--- src/rtl/calc_param_if.sv ---
// rtl/calc_param_if.sv - keypad command and display bus for calc_param
interface calc_param_if #(
  parameter int POS_W = 3
) ();
  logic [3:0]       cmd;
  logic             cmd_valid;
  logic [1:0]       status;
  logic [3:0]       data;
  logic [POS_W-1:0] pos;
  logic             data_valid;

  modport master (
    output cmd, cmd_valid,
    input  status, data, pos, data_valid
  );

  modport slave (
    input  cmd, cmd_valid,
    output status, data, pos, data_valid
  );
endinterface

--- src/rtl/calc_param.sv ---
// rtl/calc_param.sv - decimal four-function calculator core with serial digit display
module calc_param #(
  parameter int DIGITS = 8,
  parameter int VAL_W  = 27,
  parameter int POS_W  = 3
) (
  input logic         clock,
  input logic         reset,
  calc_param_if.slave bus
);

  localparam int PW    = 2 * VAL_W;
  localparam int CNT_W = $clog2(VAL_W + 1);
  localparam logic [VAL_W-1:0] MAX_VAL   = VAL_W'(10**DIGITS - 1);
  localparam logic [VAL_W-1:0] TOP_DIGIT = VAL_W'(10**(DIGITS-1));
  localparam logic [VAL_W-1:0] TEN       = VAL_W'(10);

  localparam logic [3:0] K_ADD   = 4'd10;
  localparam logic [3:0] K_SUB   = 4'd11;
  localparam logic [3:0] K_MUL   = 4'd12;
  localparam logic [3:0] K_CLEAR = 4'd13;
  localparam logic [3:0] K_EQ    = 4'd14;
  localparam logic [3:0] K_BACK  = 4'd15;

  typedef enum logic [2:0] {S_ENTRY_A, S_ENTRY_B, S_MUL, S_PRINT, S_ERROR} state_t;

  state_t           state, state_n, ret, ret_n;
  logic [VAL_W-1:0] a, a_n, entry, entry_n, pval, pval_n, mplier, mplier_n;
  logic [3:0]       op, op_n;
  logic             chained, chained_n;
  logic [POS_W-1:0] pcnt, pcnt_n;
  logic [PW-1:0]    prod, prod_n, mcand, mcand_n;
  logic [CNT_W-1:0] mcnt, mcnt_n;
  logic [VAL_W:0]   sum;
  logic             go_print, clear_all;

  // State register plus the state to resume after a print burst
  always_ff @(posedge clock or negedge reset) begin
    if (!reset) begin
      state <= S_ENTRY_A;
      ret   <= S_ENTRY_A;
    end else begin
      state <= state_n;
      ret   <= ret_n;
    end
  end

  // Operand, accumulator and print registers
  always_ff @(posedge clock or negedge reset) begin
    if (!reset) begin
      a       <= '0;
      entry   <= '0;
      op      <= '0;
      chained <= 1'b0;
      pval    <= '0;
      pcnt    <= '0;
      prod    <= '0;
      mcand   <= '0;
      mplier  <= '0;
      mcnt    <= '0;
    end else begin
      a       <= a_n;
      entry   <= entry_n;
      op      <= op_n;
      chained <= chained_n;
      pval    <= pval_n;
      pcnt    <= pcnt_n;
      prod    <= prod_n;
      mcand   <= mcand_n;
      mplier  <= mplier_n;
      mcnt    <= mcnt_n;
    end
  end

  // Key decode, arithmetic and next-state selection
  always_comb begin
    state_n   = state;
    ret_n     = ret;
    a_n       = a;
    entry_n   = entry;
    op_n      = op;
    chained_n = chained;
    pval_n    = pval;
    pcnt_n    = pcnt;
    prod_n    = prod;
    mcand_n   = mcand;
    mplier_n  = mplier;
    mcnt_n    = mcnt;
    go_print  = 1'b0;
    clear_all = 1'b0;
    sum       = {1'b0, a} + {1'b0, entry};

    case (state)
      S_ENTRY_A, S_ENTRY_B: begin
        if (bus.cmd_valid) begin
          if (bus.cmd <= 4'd9) begin
            // A digit after a result starts a fresh number instead of appending
            if (chained) begin
              entry_n   = VAL_W'(bus.cmd);
              chained_n = 1'b0;
            end else if (entry < TOP_DIGIT) begin
              entry_n = entry * TEN + VAL_W'(bus.cmd);
            end
            go_print = 1'b1;
            ret_n    = state;
          end else begin
            case (bus.cmd)
              K_ADD, K_SUB, K_MUL: begin
                if (state == S_ENTRY_A) begin
                  a_n       = entry;
                  entry_n   = '0;
                  chained_n = 1'b0;
                end
                op_n     = bus.cmd;
                go_print = 1'b1;
                ret_n    = S_ENTRY_B;
              end
              K_CLEAR: begin
                clear_all = 1'b1;
                go_print  = 1'b1;
                ret_n     = S_ENTRY_A;
              end
              K_BACK: begin
                entry_n   = entry / TEN;
                chained_n = 1'b0;
                go_print  = 1'b1;
                ret_n     = state;
              end
              K_EQ: begin
                if (state == S_ENTRY_B) begin
                  ret_n = S_ENTRY_A;
                  if (op == K_MUL) begin
                    mcand_n  = PW'(a);
                    mplier_n = entry;
                    prod_n   = '0;
                    mcnt_n   = '0;
                    state_n  = S_MUL;
                  end else if (op == K_ADD) begin
                    if (sum > {1'b0, MAX_VAL}) begin
                      state_n = S_ERROR;
                    end else begin
                      entry_n   = sum[VAL_W-1:0];
                      chained_n = 1'b1;
                      go_print  = 1'b1;
                    end
                  end else begin
                    if (a < entry) begin
                      state_n = S_ERROR;
                    end else begin
                      entry_n   = a - entry;
                      chained_n = 1'b1;
                      go_print  = 1'b1;
                    end
                  end
                end
              end
              default: ;
            endcase
          end
        end
      end
      S_MUL: begin
        // One multiplier bit per cycle; product is kept double width so overflow is exact
        prod_n   = prod + (mplier[0] ? mcand : '0);
        mcand_n  = mcand << 1;
        mplier_n = mplier >> 1;
        mcnt_n   = mcnt + CNT_W'(1);
        if (mcnt == CNT_W'(VAL_W - 1)) begin
          if (prod_n > PW'(MAX_VAL)) begin
            state_n = S_ERROR;
          end else begin
            entry_n   = prod_n[VAL_W-1:0];
            chained_n = 1'b1;
            go_print  = 1'b1;
          end
        end
      end
      S_PRINT: begin
        pval_n = pval / TEN;
        pcnt_n = pcnt + POS_W'(1);
        if (pcnt == POS_W'(DIGITS - 1)) begin
          pcnt_n  = '0;
          state_n = ret;
        end
      end
      S_ERROR: begin
        if (bus.cmd_valid && bus.cmd == K_CLEAR) begin
          clear_all = 1'b1;
          go_print  = 1'b1;
          ret_n     = S_ENTRY_A;
        end
      end
      default: state_n = S_ENTRY_A;
    endcase

    if (clear_all) begin
      a_n       = '0;
      entry_n   = '0;
      op_n      = '0;
      chained_n = 1'b0;
    end

    if (go_print) begin
      state_n = S_PRINT;
      pval_n  = entry_n;
      pcnt_n  = '0;
    end
  end

  // Status and display outputs decoded from the current state
  always_comb begin
    bus.status     = 2'b10;
    bus.data       = 4'd0;
    bus.pos        = '0;
    bus.data_valid = 1'b0;
    case (state)
      S_MUL:   bus.status = 2'b01;
      S_ERROR: bus.status = 2'b00;
      S_PRINT: begin
        bus.status     = 2'b11;
        bus.data_valid = 1'b1;
        bus.pos        = pcnt;
        bus.data       = 4'(pval % TEN);
      end
      default: bus.status = 2'b10;
    endcase
  end

endmodule
--- src/flat_wrapper.sv ---
// flat-port wrapper written by rule: the top's interface ports become plain ports
module calc_param_flat 
#(
  parameter int DIGITS = 8,
  parameter int VAL_W  = 27,
  parameter int POS_W  = 3
)
  (clock, reset, bus_cmd, bus_cmd_valid, bus_status, bus_data, bus_pos, bus_data_valid);
  calc_param_if #(.POS_W(POS_W)) bus_i ();
  input logic clock;
  input logic reset;
  input wire logic [$bits(bus_i.cmd)-1:0] bus_cmd;
  input wire logic [$bits(bus_i.cmd_valid)-1:0] bus_cmd_valid;
  output wire logic [$bits(bus_i.status)-1:0] bus_status;
  output wire logic [$bits(bus_i.data)-1:0] bus_data;
  output wire logic [$bits(bus_i.pos)-1:0] bus_pos;
  output wire logic [$bits(bus_i.data_valid)-1:0] bus_data_valid;
  assign bus_i.cmd = bus_cmd;
  assign bus_i.cmd_valid = bus_cmd_valid;
  assign bus_status = bus_i.status;
  assign bus_data = bus_i.data;
  assign bus_pos = bus_i.pos;
  assign bus_data_valid = bus_i.data_valid;
  calc_param #(.DIGITS(DIGITS), .VAL_W(VAL_W), .POS_W(POS_W)) u_core (.clock(clock), .reset(reset), .bus(bus_i));
endmodule
--- config.mk ---
export PLATFORM = ihp-sg13g2
export DESIGN_NAME = calc_param_flat
export DESIGN_NICKNAME = d
export VERILOG_FILES = /design/src/rtl/calc_param_if.sv /design/src/rtl/calc_param.sv /design/src/flat_wrapper.sv
export SDC_FILE = /design/constraint.sdc
export NUM_CORES = 1
export LEC_CHECK = 0
export BUFFER_PORTS_ARGS = -buffer_cell sg13g2_buf_2
export CORE_MARGIN = 35
export CORE_UTILIZATION = 60
export DETAILED_ROUTE_END_ITERATION = 10
export PLACE_DENSITY = 0.85
export SLEW_MARGIN = 20
export SYNTH_ARGS = -nofsm -noshare
export SYNTH_HDL_FRONTEND = slang
export SYNTH_SLANG_ARGS = --single-unit
--- constraint.sdc ---
create_clock -name clock -period 8.6 [get_ports clock]
set_clock_uncertainty 0.15 [all_clocks]
set_input_delay 0.86 -clock clock [delete_from_list [all_inputs] [get_ports clock]]
set_output_delay 0.86 -clock clock [all_outputs]
set_load 0.05 [all_outputs]
--- ihp-sg13g2_excerpts/config.mk ---
# From ihp-sg13g2/config.mk (excerpt)
# The design's config.mk overrides what is set with ?=.
export DONT_USE_CELLS += \
sg13g2_lgcp_1 \
sg13g2_sighold \
sg13g2_slgcp_1 \
sg13g2_dfrbp_2
export CORE_MARGIN ?= 17.5
export PLACE_DENSITY ?= 0.65
export MIN_ROUTING_LAYER    ?= Metal2
export MAX_ROUTING_LAYER    ?= Metal5
--- ihp-sg13g2_excerpts/tech.lef ---
# From ihp-sg13g2/lef/sg13g2_tech.lef (excerpt)
LAYER Metal1
  TYPE ROUTING ;
  DIRECTION HORIZONTAL ;
  PITCH 0.42 ;
  WIDTH 0.16 ;
END Metal1
LAYER Metal2
  TYPE ROUTING ;
  DIRECTION VERTICAL ;
  PITCH 0.48 ;
  WIDTH 0.20 ;
END Metal2
LAYER Metal3
  TYPE ROUTING ;
  DIRECTION HORIZONTAL ;
  PITCH 0.42 ;
  WIDTH 0.20 ;
END Metal3
LAYER Metal4
  TYPE ROUTING ;
  DIRECTION VERTICAL ;
  PITCH 0.48 ;
  WIDTH 0.20 ;
END Metal4
LAYER Metal5
  TYPE ROUTING ;
  DIRECTION HORIZONTAL ;
  PITCH 0.42 ;
  WIDTH 0.20 ;
END Metal5
# From ihp-sg13g2/lef/sg13g2_stdcell.lef (excerpt)
SITE CoreSite
  CLASS CORE ;
  SIZE 0.48 BY 3.78 ;
END CoreSite
--- ihp-sg13g2_excerpts/setRC.tcl ---
# From ihp-sg13g2/setRC.tcl (excerpt)
# Resistance in kohm and capacitance in pF, per um of wire. Final timing uses extracted values instead.
set_layer_rc -layer Metal2 -resistance 2.53519E-03 -capacitance 1.69121E-04
set_layer_rc -layer Metal3 -resistance 1.54329E-03 -capacitance 1.82832E-04
set_layer_rc -layer Metal4 -resistance 6.31424E-04 -capacitance 1.66454E-04
set_layer_rc -layer Metal5 -resistance 6.84051E-04 -capacitance 8.57431E-05
set_wire_rc -signal -resistance 2.07259E-03 -capacitance 1.73072E-04
set_wire_rc -clock -resistance 2.48603E-03 -capacitance 1.44812E-04
--- ihp-sg13g2_excerpts/cells.lib ---
/* Excerpt of the cell library that the flow read, with its values unchanged. It holds, for a
   selection of cell families, the type with the most instances after synthesis of run 1. Some cells
   of the worst setup path after synthesis of run 1 are included. Delay tables are given for some
   arcs of that path. Everything else is left out. */
/* ihp-sg13g2/lib/sg13g2_stdcell_typ_1p20V_25C.lib */
library (sg13g2_stdcell_typ_1p20V_25C) {
  delay_model : table_lookup;
  capacitive_load_unit (1,pf);
  leakage_power_unit : "1pW";
  time_unit : "1ns";
  voltage_unit : "1V";
  input_threshold_pct_fall : 50;
  input_threshold_pct_rise : 50;
  nom_temperature : 25;
  nom_voltage : 1.2;
  output_threshold_pct_fall : 50;
  output_threshold_pct_rise : 50;
  slew_lower_threshold_pct_fall : 20;
  slew_lower_threshold_pct_rise : 20;
  slew_upper_threshold_pct_fall : 80;
  slew_upper_threshold_pct_rise : 80;
  operating_conditions (sg13g2_stdcell_typ_1p20V_25C) {
    process : 1;
    temperature : 25;
    voltage : 1.2;
  }
  lu_table_template (TIMING_DELAY_7x7ds1) {
    variable_1 : input_net_transition;
    variable_2 : total_output_net_capacitance;
  }
  cell (sg13g2_a21oi_1) {
    area : 9.072;
    cell_leakage_power : 114.477;
    pin (Y) {
      direction : "output";
      function : "!((A1*A2)+B1)";
    }
    pin (A1) {
      direction : "input";
      capacitance : 0.00301392;
    }
    pin (A2) {
      direction : "input";
      capacitance : 0.00304949;
    }
    pin (B1) {
      direction : "input";
      capacitance : 0.00287829;
    }
  }
  cell (sg13g2_buf_1) {
    area : 7.2576;
    cell_leakage_power : 110.317;
    pin (X) {
      direction : "output";
      function : "A";
    }
    pin (A) {
      direction : "input";
      capacitance : 0.00226339;
    }
  }
  cell (sg13g2_buf_8) {
    area : 23.5872;
    pin (X) {
      direction : "output";
      function : "A";
      timing () {
        related_pin : "A";
        timing_sense : positive_unate;
        timing_type : combinational;
        cell_fall (TIMING_DELAY_7x7ds1) {
          index_1 ("0.0186, 0.0966, 0.174, 0.3294, 0.6408, 1.263, 2.5074");
          index_2 ("0.001, 0.1872, 0.312, 0.5184, 0.864, 1.44, 2.4");
          values ( \
            "0.0630408, 0.128584, 0.164302, 0.222447, 0.319423, 0.480942, 0.749679", \
            "0.100198, 0.166951, 0.202729, 0.260967, 0.357986, 0.519298, 0.787991", \
            "0.124937, 0.193854, 0.229647, 0.287936, 0.384826, 0.546217, 0.814808", \
            "0.160674, 0.234479, 0.270332, 0.328381, 0.425315, 0.58644, 0.855168", \
            "0.209615, 0.292884, 0.329405, 0.386781, 0.483137, 0.643491, 0.912004", \
            "0.270826, 0.368124, 0.405768, 0.465241, 0.5607, 0.720198, 0.98756", \
            "0.347584, 0.465706, 0.509064, 0.569767, 0.666411, 0.82741, 1.09411" \
          );
        }
      }
    }
    pin (A) {
      direction : "input";
      capacitance : 0.00856578;
    }
  }
  cell (sg13g2_nand2_1) {
    area : 7.2576;
    cell_leakage_power : 81.2456;
    pin (Y) {
      direction : "output";
      function : "!(A*B)";
    }
    pin (A) {
      direction : "input";
      capacitance : 0.00288593;
    }
    pin (B) {
      direction : "input";
      capacitance : 0.00297812;
    }
  }
  cell (sg13g2_nor2_1) {
    area : 7.2576;
    cell_leakage_power : 82.9235;
    pin (Y) {
      direction : "output";
      function : "!(A+B)";
    }
    pin (A) {
      direction : "input";
      capacitance : 0.00304068;
    }
    pin (B) {
      direction : "input";
      capacitance : 0.00291906;
    }
  }
  cell (sg13g2_o21ai_1) {
    area : 9.072;
    cell_leakage_power : 126.64;
    pin (Y) {
      direction : "output";
      function : "!((A1+A2)*B1)";
      timing () {
        related_pin : "A2";
        timing_sense : negative_unate;
        timing_type : combinational;
        cell_rise (TIMING_DELAY_7x7ds1) {
          index_1 ("0.0186, 0.0966, 0.174, 0.3294, 0.6408, 1.263, 2.5074");
          index_2 ("0.001, 0.0234, 0.039, 0.0648, 0.108, 0.18, 0.3");
          values ( \
            "0.0584838, 0.216364, 0.323736, 0.501108, 0.797254, 1.29094, 2.11355", \
            "0.0878974, 0.251992, 0.359716, 0.537206, 0.834034, 1.32767, 2.1505", \
            "0.108542, 0.286795, 0.394957, 0.572486, 0.869307, 1.3633, 2.186", \
            "0.138326, 0.351492, 0.466028, 0.646014, 0.942668, 1.43697, 2.25916", \
            "0.182284, 0.454787, 0.590403, 0.787454, 1.09313, 1.58775, 2.4096", \
            "0.246029, 0.602823, 0.773941, 1.01491, 1.36082, 1.8818, 2.7062", \
            "0.341258, 0.812032, 1.03885, 1.34698, 1.78162, 2.39048, 3.28783" \
          );
        }
      }
    }
    pin (A1) {
      direction : "input";
      capacitance : 0.00337155;
    }
    pin (A2) {
      direction : "input";
      capacitance : 0.0033406;
    }
    pin (B1) {
      direction : "input";
      capacitance : 0.00320963;
    }
  }
}
# [The excerpt's cells in the synthesized netlist of run 1]
[synth_cell_usage] lib_cell="o21ai_1" count=557 area_um2=5053.1
[synth_cell_usage] lib_cell="nand2_1" count=518 area_um2=3759.4
[synth_cell_usage] lib_cell="buf_1" count=460 area_um2=3338.5
[synth_cell_usage] lib_cell="nor2_1" count=433 area_um2=3142.5
[synth_cell_usage] lib_cell="a21oi_1" count=431 area_um2=3910.0
[synth_cell_usage] lib_cell="buf_8" count=36 area_um2=849.1
[synth_cell_usage] lib_cell="other types (37)" count=2338 area_um2=34774.3
[synth_cell_usage] lib_cell="all cells" count=4773 area_um2=54827.0

# [Worst setup path after synthesis of run 1, arc by arc]
# Ideal clock, no wire load.
[synth_launch] path_kind="reg2out" launch_clk_at_ns=0.0000
[synth_path_arcs] lib_cell="dfrbpq_1" arc="CLK -> Q" edges="rise -> fall" input_slew_ns=0.0000 fanout=1 load_cap_pF=0.0168 cell_delay_ns=0.1839
[synth_path_arcs] lib_cell="buf_16" arc="A -> X" edges="fall -> fall" input_slew_ns=0.0597 fanout=9 load_cap_pF=0.0311 cell_delay_ns=0.0880
[synth_path_arcs] lib_cell="nor2b_2" arc="B_N -> Y" edges="fall -> fall" input_slew_ns=0.0232 fanout=1 load_cap_pF=0.0084 cell_delay_ns=0.0819
[synth_path_arcs] lib_cell="buf_8" arc="A -> X" edges="fall -> fall" input_slew_ns=0.0310 fanout=7 load_cap_pF=0.0186 cell_delay_ns=0.0752
[synth_path_arcs] lib_cell="and2_1" arc="B -> X" edges="fall -> fall" input_slew_ns=0.0230 fanout=1 load_cap_pF=0.0029 cell_delay_ns=0.0684
[synth_path_arcs] lib_cell="a221oi_1" arc="B1 -> Y" edges="fall -> rise" input_slew_ns=0.0211 fanout=3 load_cap_pF=0.0122 cell_delay_ns=0.1966
[synth_path_arcs] lib_cell="a21o_2" arc="A2 -> X" edges="rise -> rise" input_slew_ns=0.2194 fanout=1 load_cap_pF=0.0087 cell_delay_ns=0.1746
[synth_path_arcs] lib_cell="buf_8" arc="A -> X" edges="rise -> rise" input_slew_ns=0.0402 fanout=7 load_cap_pF=0.0234 cell_delay_ns=0.0751
[synth_path_arcs] lib_cell="nand2_2" arc="A -> Y" edges="rise -> fall" input_slew_ns=0.0261 fanout=1 load_cap_pF=0.0084 cell_delay_ns=0.0464
[synth_path_arcs] lib_cell="buf_8" arc="A -> X" edges="fall -> fall" input_slew_ns=0.0411 fanout=9 load_cap_pF=0.0266 cell_delay_ns=0.0828
[synth_path_arcs] lib_cell="a221oi_1" arc="A1 -> Y" edges="fall -> rise" input_slew_ns=0.0263 fanout=2 load_cap_pF=0.0062 cell_delay_ns=0.1566
[synth_path_arcs] lib_cell="a22oi_1" arc="A2 -> Y" edges="rise -> fall" input_slew_ns=0.1490 fanout=1 load_cap_pF=0.0036 cell_delay_ns=0.1050
[synth_path_arcs] lib_cell="[... 20 more ...]"
[synth_path_arcs] lib_cell="nand2_1" arc="B -> Y" edges="rise -> fall" input_slew_ns=0.0257 fanout=4 load_cap_pF=0.0125 cell_delay_ns=0.0856
[synth_path_arcs] lib_cell="a221oi_1" arc="A1 -> Y" edges="fall -> rise" input_slew_ns=0.0855 fanout=1 load_cap_pF=0.0027 cell_delay_ns=0.1461
[synth_path_arcs] lib_cell="buf_2" arc="A -> X" edges="rise -> rise" input_slew_ns=0.1058 fanout=4 load_cap_pF=0.0118 cell_delay_ns=0.1133
[synth_path_arcs] lib_cell="nand2_1" arc="B -> Y" edges="rise -> fall" input_slew_ns=0.0394 fanout=1 load_cap_pF=0.0036 cell_delay_ns=0.0526
[synth_path_arcs] lib_cell="buf_4" arc="A -> X" edges="fall -> fall" input_slew_ns=0.0400 fanout=9 load_cap_pF=0.0256 cell_delay_ns=0.0898
[synth_path_arcs] lib_cell="and2_1" arc="B -> X" edges="fall -> fall" input_slew_ns=0.0349 fanout=2 load_cap_pF=0.0081 cell_delay_ns=0.0869
[synth_path_arcs] lib_cell="a221oi_1" arc="A1 -> Y" edges="fall -> rise" input_slew_ns=0.0362 fanout=1 load_cap_pF=0.0030 cell_delay_ns=0.1307
[synth_path_arcs] lib_cell="a21oi_1" arc="B1 -> Y" edges="rise -> fall" input_slew_ns=0.1082 fanout=1 load_cap_pF=0.0032 cell_delay_ns=0.0535
[synth_path_arcs] lib_cell="o21ai_1" arc="A2 -> Y" edges="fall -> rise" input_slew_ns=0.0496 fanout=2 load_cap_pF=0.0080 cell_delay_ns=0.1203
[synth_path_arcs] lib_cell="nand3b_1" arc="A_N -> Y" edges="rise -> rise" input_slew_ns=0.1190 fanout=2 load_cap_pF=0.0059 cell_delay_ns=0.1088
[synth_path_arcs] lib_cell="nand2_1" arc="A -> Y" edges="rise -> fall" input_slew_ns=0.0485 fanout=1 load_cap_pF=0.0028 cell_delay_ns=0.0471
[synth_path_arcs] lib_cell="nor3_1" arc="C -> Y" edges="fall -> rise" input_slew_ns=0.0417 fanout=1 load_cap_pF=0.0500 cell_delay_ns=0.4976
[synth_path_end] arrival_ns=4.9970 required_ns=7.5900 setup_slack_ns=2.5930

==> impl_metrics.env, run 1 <==
export IMPL_synthDistinctLibCells=43
export IMPL_final_setup_viol_count=0
export IMPL_drcViolationCount=0
export IMPL_drtAntennaViolNets=0
export IMPL_wl_mm=128.5
export IMPL_arrival_ns=6.69
export IMPL_setup_tns_ns=0
export IMPL_synth_avg_cell_area_sq_um=11.49
export IMPL_use_metal4=0.01552
export IMPL_antenna_found_initial=0
export IMPL_wl_per_cell_um=27.91
export IMPL_grt_pass1_wl_mm=199.6
export IMPL_synth_top_area_share=0.2100
export IMPL_cp_start_kind="register"
export IMPL_finalCritPeriodShare=0.8958
export IMPL_slew_violations=0
export IMPL_area_delta_synth_final_pct=-2.002
export IMPL_cts_setup_buffers=0
export IMPL_routed_via_density=7.477
export IMPL_drv_cap=0
export IMPL_grt_overflow=0
export IMPL_synth_main_ff_cell="dfrbpq_1"
export IMPL_r2r_start="u_core.entry[23]"
export IMPL_netlist_top_cells_area="dfrbpq_1 21%, o21ai_1 9.2%, a21oi_1 7.1%"
export IMPL_antennaDiodeCount=0
export IMPL_final_hold_violation_count=0
export IMPL_cts_resized=0
export IMPL_r2r_cells=32
export IMPL_cts_sinks=235
export IMPL_fmax_mhz=129.8
export IMPL_fanout_violations=0
export IMPL_slowest_delay_ns=0.40
export IMPL_r2r_setup_slack_ns=1.34
export IMPL_gp_congestion=0.5946
export IMPL_synth_fp_nets=4780
export IMPL_metal3_length_mm=54.29
export IMPL_fin_nets=4610
export IMPL_metal4_length_mm=16.42
export IMPL_tritoncts="done"
export IMPL_ios=17
export IMPL_status="finished, final reports clean"
export IMPL_cts_buffers=39
export IMPL_crit_top_cell="buf_1"
export IMPL_crit_path_start="u_core.pval[26]"
export IMPL_cp_endpoint="bus_data[3]"
export IMPL_metal2Wirelength_mm=57.02
export IMPL_layout_drive_gt1_share=0.02997
export IMPL_synth_cells=4773
export IMPL_fin_crit_ns=7.704
export IMPL_cts_root_buf="buf_16"
export IMPL_syn_area_sq_um=54830
export IMPL_start_util=0.6082
export IMPL_worst_ep_required_time_ns=7.59
export IMPL_cts_buffer_depth=3
export IMPL_ys_seq_area_frac=0.2100
export IMPL_tightestPinTransition_ns=0.8801
export IMPL_htreeDepth=3
export IMPL_die_area_sq_um=138600
export IMPL_synth_seq_cells=235
export IMPL_timing_slew_headroom=0.6490
export IMPL_slowest_stage="a221oi_1"
export IMPL_drtPass1Iterations=6
export IMPL_fill_cells=5079
export IMPL_gr_usage_all_layers=0.1153
export IMPL_synth_top_area_cell="dfrbpq_1"
export IMPL_crit_fanout=8
export IMPL_dieWidth_um=372.3
export IMPL_grt_busiest_layer="Metal2"
export IMPL_port_buffers=16
export IMPL_cts_reportedPaths_clkPinSlew_ns=0.03
export IMPL_die_height_um=372.3
export IMPL_clock_latency_ns=0.28
export IMPL_reg2reg_to="u_core.pval[0]"
export IMPL_dp_hpwl_mm=101.1
export IMPL_row_count=79
export IMPL_use_metal2=0.2816
export IMPL_crit_path_end_kind="output pin"
export IMPL_yosysWarningCount=1
export IMPL_holdBufCountCts=0
export IMPL_rsz0062_at_grt="false"
export IMPL_hp_class="reg2reg"
export IMPL_crit_type="reg2out"
export IMPL_drtIter0Drc=3533
export IMPL_grt_pass1_vias=31050
export IMPL_vias=34420
export IMPL_grt_max_degree=9
export IMPL_well_tap_count=0
export IMPL_grt_util_metal3=0.1753
export IMPL_core_area_sq_um=90160
[state kept, by name, indices dropped and copies added, names as in the netlist]
signal and flops:
u_core.state 3, u_core.pval 27, u_core.mcand 54, u_core.mplier 27
u_core.a 27, u_core.ret 3, u_core.prod 54, u_core.pcnt 3
u_core.entry 27, u_core.op 4, u_core.mcnt 5, u_core.chained 1
[cell usage after synthesis (129+ instances only)]
cell	number
a21o_1	129
nand2_1	518
nor2_1	433
o21ai_1	557
buf_1	460
xnor2_1	154
a21oi_1	431
dfrbpq_1	235
a22oi_1	206
nand3_1	181
and2_1	129
a221oi_1	139
inv_1	201
nor3_1	132
[cell families after synthesis]
group                  share of synthesized area
AO/OA/AOI/OAI                             0.2757
AND/OR/NAND/NOR                           0.3054
multiplexers                            0.009365
flip-flops                                0.2100
buffers and inverters                     0.1390
XOR/XNOR                                 0.06063
[cells in the final DEF, fill, tap and decap left out, drive strengths merged, types with 132 or more instances in the layout]
cell	netlist	final
nand3	181	181
a22oi	206	206
nor2	442	442
o21ai	557	557
dfrbpq	235	235
xnor2	154	154
nand2	525	525
nor3	144	144
inv	209	209
a21oi	446	446
buf	684	515
a21o	132	132
a221oi	139	139
[routing by layer]
layer | vias to the layer above | share of wire
Metal1 | 16210 | -
Metal2 | 15660 | 0.44
Metal3 | 2450 | 0.42
Metal4 | 104 | 0.13
Metal5 | - | 0.0062
[through the flow]
| stage | util | std cells | worst slack (ns) | area, sq um | hold slack [ns] |
|---|---|---|---|---|---|
| 2_1_floorplan | - | 4773 | 2.593 | 54830 | 0.1022 |
| 3_3_place_gp | 0.5749 | 4562 | 1.696 | 51830 | 0.1174 |
| 3_5_place_dp | 0.5749 | 4562 | 1.324 | 51830 | 0.1183 |
| 4_1_cts | 0.5960 | 4604 | 0.9821 | 53740 | 0.1251 |
| 5_1_grt | 0.5960 | 4604 | 0.2839 | 53740 | 0.1371 |
| 6_report | 0.5960 | 4604 | 0.8961 | 53740 | 0.1243 |
[final cells by class]
type,instances,area [sq um],share of cell area
Sequential cell,235,11510,0.2142
Clock buffer,42,1905,0.03545
Inverter,209,1156,0.02151
Timing Repair Buffer,473,3462,0.06442
Multi-Input combinational cell,3645,35700,0.6644
[worst max-delay path: cells and delay by family (launching register included)]
family	cells	cell delay [ns]
compound gates	11	2.15
simple gates	16	2.48
buf+inv	8	1.43
mux	1	0.14
flops	1	0.20
[worst min path at each step]
stage	startpoint	endpoint	slack (ns)	cells past startpoint
CTS	u_core.ret[2]	u_core.ret[2]	0.13	1
global placement	u_core.ret[1]	u_core.ret[1]	0.12	1
floorplan	u_core.ret[2]	u_core.ret[2]	0.10	1
detailed placement	u_core.ret[2]	u_core.ret[2]	0.12	1
finish	u_core.ret[2]	u_core.ret[2]	0.12	1
global route	u_core.ret[2]	u_core.ret[2]	0.14	1
Power of run 1 is not shown: default switching activity piles up to over one toggle a cycle in this logic, so the estimate is an artifact.
==> run 2: changes to the inputs <==
RECOVER_POWER = 100   (was default)
==> impl_metrics.env, run 2 (synthesis gave the netlist of run 1 again) <==
export IMPL_fin_crit_ns=7.804
export IMPL_row_count=79
export IMPL_fmax_mhz=128.1
export IMPL_fanout_violations=0
export IMPL_drtIter0Drc=3384
export IMPL_grt_pass1_wl_mm=199.6
export IMPL_status="finished, final reports clean"
export IMPL_area_delta_synth_final_pct=-2.118
export IMPL_cts_setup_buffers=0
export IMPL_regArea_sq_um=11510
export IMPL_cts_sinks=235
export IMPL_metal2Wirelength_mm=57.21
export IMPL_fin_util=0.5953
export IMPL_dieWidth_um=372.3
export IMPL_r2r_setup_slack_ns=1.29
export IMPL_final_cell_area_sq_um=53670
export IMPL_r2r_cells=35
export IMPL_crit_path_end_kind="output pin"
export IMPL_setup_tns_ns=0
export IMPL_crit_top_cell="buf_1"
export IMPL_gp_congestion=0.5946
export IMPL_die_area_sq_um=138600
export IMPL_core_area_sq_um=90160
export IMPL_most_common_layout_cells="557 x o21ai_1, 519 x nand2_1, 469 x buf_1"
export IMPL_final_cells=4604
export IMPL_cts_resized=0
export IMPL_cts_buffers=39
export IMPL_timing_slew_headroom=0.6248
export IMPL_final_common_cell="o21ai_1"
export IMPL_start_util=0.6082
export IMPL_layout_drive_gt1_share=0.02585
export IMPL_fin_nets=4610
export IMPL_clock_latency_ns=0.28
export IMPL_slew_violations=0
export IMPL_reg_largest_list="u_core.mcand: 54 flops, u_core.prod: 54 flops"
export IMPL_fill_cells=5092
export IMPL_final_setup_viol_count=0
export IMPL_reg2reg_to="u_core.pval[0]"
export IMPL_tritoncts="done"
export IMPL_grt_overflow=0
export IMPL_die_height_um=372.3
export IMPL_drtAntennaViolNets=0
export IMPL_grt_max_degree=9
export IMPL_crit_fanout=8
export IMPL_drcViolationCount=0
export IMPL_cp_start_kind="register"
export IMPL_cts_buffer_depth=3
export IMPL_ios=17
export IMPL_multi_input_area_sq_um=35660
export IMPL_metal3_length_mm=54.36
export IMPL_cts_reportedPaths_clkPinSlew_ns=0.03
export IMPL_tightestPinTransition_ns=0.9409
export IMPL_crit_path_start="u_core.pval[26]"
export IMPL_crit_type="reg2out"
export IMPL_placedCellCount=4562
export IMPL_arrival_ns=6.79
export IMPL_top_layer="Metal5"
export IMPL_vias=34340
export IMPL_grt_pass1_vias=31050
export IMPL_antenna_found_initial=0
export IMPL_final_hold_violation_count=0
export IMPL_port_buffers=16
export IMPL_wl_per_cell_um=27.88
export IMPL_dp_hpwl_mm=101.1
export IMPL_finalCritPeriodShare=0.9074
export IMPL_drtPass1Iterations=7
export IMPL_cp_endpoint="bus_data[3]"
export IMPL_slowest_delay_ns=0.40
export IMPL_rsz0062_at_grt="false"
export IMPL_drv_cap=0
export IMPL_antennaDiodeCount=0
export IMPL_htreeDepth=3
export IMPL_hold_depth=1
export IMPL_place_area_sq_um=51830
export IMPL_r2r_start="u_core.entry[23]"
export IMPL_well_tap_count=0
export IMPL_wl_mm=128.4
export IMPL_hp_class="reg2reg"
export IMPL_holdBufCountCts=0
export IMPL_slowest_stage="a221oi_1"
export IMPL_cts_root_buf="buf_16"
export IMPL_routed_via_density=7.460
export IMPL_worst_ep_required_time_ns=7.59
export IMPL_metal4_length_mm=16.17
export IMPL_gr_usage_all_layers=0.1153
-- run 2: metal layers --
layer	track usage	vias to the layer above
Metal5	0.0003683	-
Metal4	0.01552	95
Metal3	0.1753	2446
Metal2	0.2816	15590
Metal1	-	16220
-- run 2: final cells by class --
cell class	instances	area share
multi-input combinational	3645	0.6644
sequential	235	0.2145
timing repair buffer	473	0.06409
clock buffer	42	0.03549
inverter	209	0.02153
-- run 2: worst max-delay path, delay by kind of cell, from the launching register on --
kind                   cells  cell delay, ns
XOR/XNOR                   1            0.13
AND/OR/NAND/NOR           14            1.94
multiplexers               1            0.14
flip-flops                 1            0.20
buffers and inverters      9            1.60
AO/OA/AOI/OAI             12            2.48
-- run 2: worst min-delay path by stage --
| stage | start | endpoint | slack [ns] |
|---|---|---|---|
| after floorplan | u_core.ret[2] | u_core.ret[2] | 0.10 |
| after global placement | u_core.ret[1] | u_core.ret[1] | 0.12 |
| after detailed placement | u_core.ret[2] | u_core.ret[2] | 0.12 |
| after CTS | u_core.ret[2] | u_core.ret[2] | 0.13 |
| after global routing | u_core.ret[2] | u_core.ret[2] | 0.14 |
| final | u_core.ret[2] | u_core.ret[2] | 0.13 |
-- run 2: stage by stage --
stage	setup WS [ns]	hold slack (ns)
after floorplan	2.593	0.1022
after global placement	1.696	0.1174
after detailed placement	1.324	0.1183
after CTS	0.9821	0.1251
after global routing	0.1643	0.1371
final	0.7963	0.1259
Power of run 2 is left out for the same reason.
==> run 3: changes to the inputs <==
BUFFER_PORTS_ARGS = default   (was -buffer_cell sg13g2_buf_2)
CAP_MARGIN = 0   (was default)
DONT_BUFFER_PORTS = 1   (was default)
==> impl_metrics.env, run 3 (synthesis gave the netlist of run 1 again) <==
export IMPL_timing_slew_headroom=0.6590
export IMPL_slew_violations=0
export IMPL_ios=17
export IMPL_fmax_mhz=126.3
export IMPL_gr_usage_all_layers=0.1130
export IMPL_cts_setup_buffers=0
export IMPL_grt_pass1_wl_mm=196.9
export IMPL_grt_max_degree=236
export IMPL_cts_sinks=235
export IMPL_drtPass1Iterations=6
export IMPL_port_buffers=0
export IMPL_well_tap_count=0
export IMPL_die_area_sq_um=138600
export IMPL_cts_buffers=39
export IMPL_status="finished, final reports clean"
export IMPL_routed_via_density=7.414
export IMPL_htreeDepth=3
export IMPL_finalCritPeriodShare=0.9208
export IMPL_antennaDiodeCount=0
export IMPL_grt_overflow=0
export IMPL_wl_mm=125.4
export IMPL_critPathTopFamily="compound AO/OA/AOI/OAI gates"
export IMPL_dp_hpwl_mm=96.75
export IMPL_cp_start_kind="register"
export IMPL_die_height_um=372.3
export IMPL_cp_depth=33
export IMPL_hp_class="reg2reg"
export IMPL_cts_resized=0
export IMPL_drcViolationCount=0
export IMPL_final_setup_viol_count=0
export IMPL_most_common_layout_cells="557 x o21ai_1, 519 x nand2_1, 434 x nor2_1"
export IMPL_cts_buffer_depth=3
export IMPL_core_area_sq_um=90160
export IMPL_hold_depth=1
export IMPL_cts_reportedPaths_clkPinSlew_ns=0.03
export IMPL_antenna_found_initial=0
export IMPL_critical_path_buf_inv_count=6
export IMPL_dieWidth_um=372.3
export IMPL_fanout_violations=0
export IMPL_reg_largest_list="u_core.mcand: 54 flops, u_core.prod: 54 flops"
export IMPL_fin_crit_ns=7.919
export IMPL_arrival_ns=6.91
export IMPL_final_hold_violation_count=0
export IMPL_drtIter0Drc=2919
export IMPL_wl_per_cell_um=27.58
export IMPL_area_delta_synth_final_pct=-2.895
export IMPL_tightestPinTransition_ns=0.8550
export IMPL_tritoncts="done"
export IMPL_clock_latency_ns=0.27
export IMPL_crit_type="reg2out"
export IMPL_fill_cells=5072
export IMPL_slowest_delay_ns=0.59
export IMPL_grt_pass1_vias=30680
export IMPL_holdBufCountCts=0
export IMPL_final_common_cell="o21ai_1"
export IMPL_drtAntennaViolNets=0
export IMPL_row_count=79
export IMPL_metal4_length_mm=13.20
export IMPL_fin_nets=4554
export IMPL_crit_path_end_kind="output pin"
export IMPL_r2r_cells=32
export IMPL_metal2Wirelength_mm=54.77
export IMPL_crit_fanout=8
export IMPL_gp_congestion=0.5304
export IMPL_layout_drive_gt1_share=0.02507
export IMPL_cts_root_buf="buf_16"
export IMPL_vias=33720
export IMPL_slowest_stage="nor3_1"
export IMPL_rsz0062_at_grt="false"
export IMPL_start_util=0.6082
export IMPL_setup_tns_ns=0
export IMPL_metal3_length_mm=57.08
export IMPL_worst_ep_required_time_ns=7.59
export IMPL_drv_cap=0
run 3: worst paths after layout:
check                                  from           endpoint  slack, ns
setup / recovery            u_core.pval[22]        bus_data[3]       0.68
hold / removal                u_core.ret[2]      u_core.ret[2]       0.13
setup reg to reg           u_core.entry[24]     u_core.pval[0]       0.81
hold reg to reg               u_core.ret[2]      u_core.ret[2]       0.13
max in group asynchronous             reset   u_core.mplier[2]       7.29
min in group asynchronous             reset  u_core.mplier[20]       0.63
run 3: final cells by class:
| type | count | area (sq um) | area share |
|---|---|---|---|
| multi-input cells | 3645 | 35650 | 0.6695 |
| flip-flops and latches | 235 | 11510 | 0.2162 |
| repair buffers | 417 | 3026 | 0.05684 |
| clock buffers | 42 | 1905 | 0.03578 |
| inverters | 209 | 1154 | 0.02167 |
run 3: through the flow:
step	std cells	area [sq um]	hold slack (ns)	utilization	setup WS (ns)
final	4548	53250	0.1265	0.5906	0.6810
after global routing	4548	53250	0.1411	0.5906	0.1162
after CTS	4548	53300	0.1251	0.5912	0.8266
after detailed placement	4506	51400	0.1195	0.5701	1.181
after global placement	4506	51400	0.1189	0.5701	1.366
after floorplan	4773	54830	0.1022	-	2.593
run 3: per-layer routing:
metal	GRT usage	vias up	part of all wire
Metal1	-	16120	-
Metal2	0.2685	15320	0.44
Metal3	0.1839	2218	0.46
Metal4	0.007913	62	0.11
Metal5	0.0002701	-	0.0030
Power of run 3 is left out for the same reason.
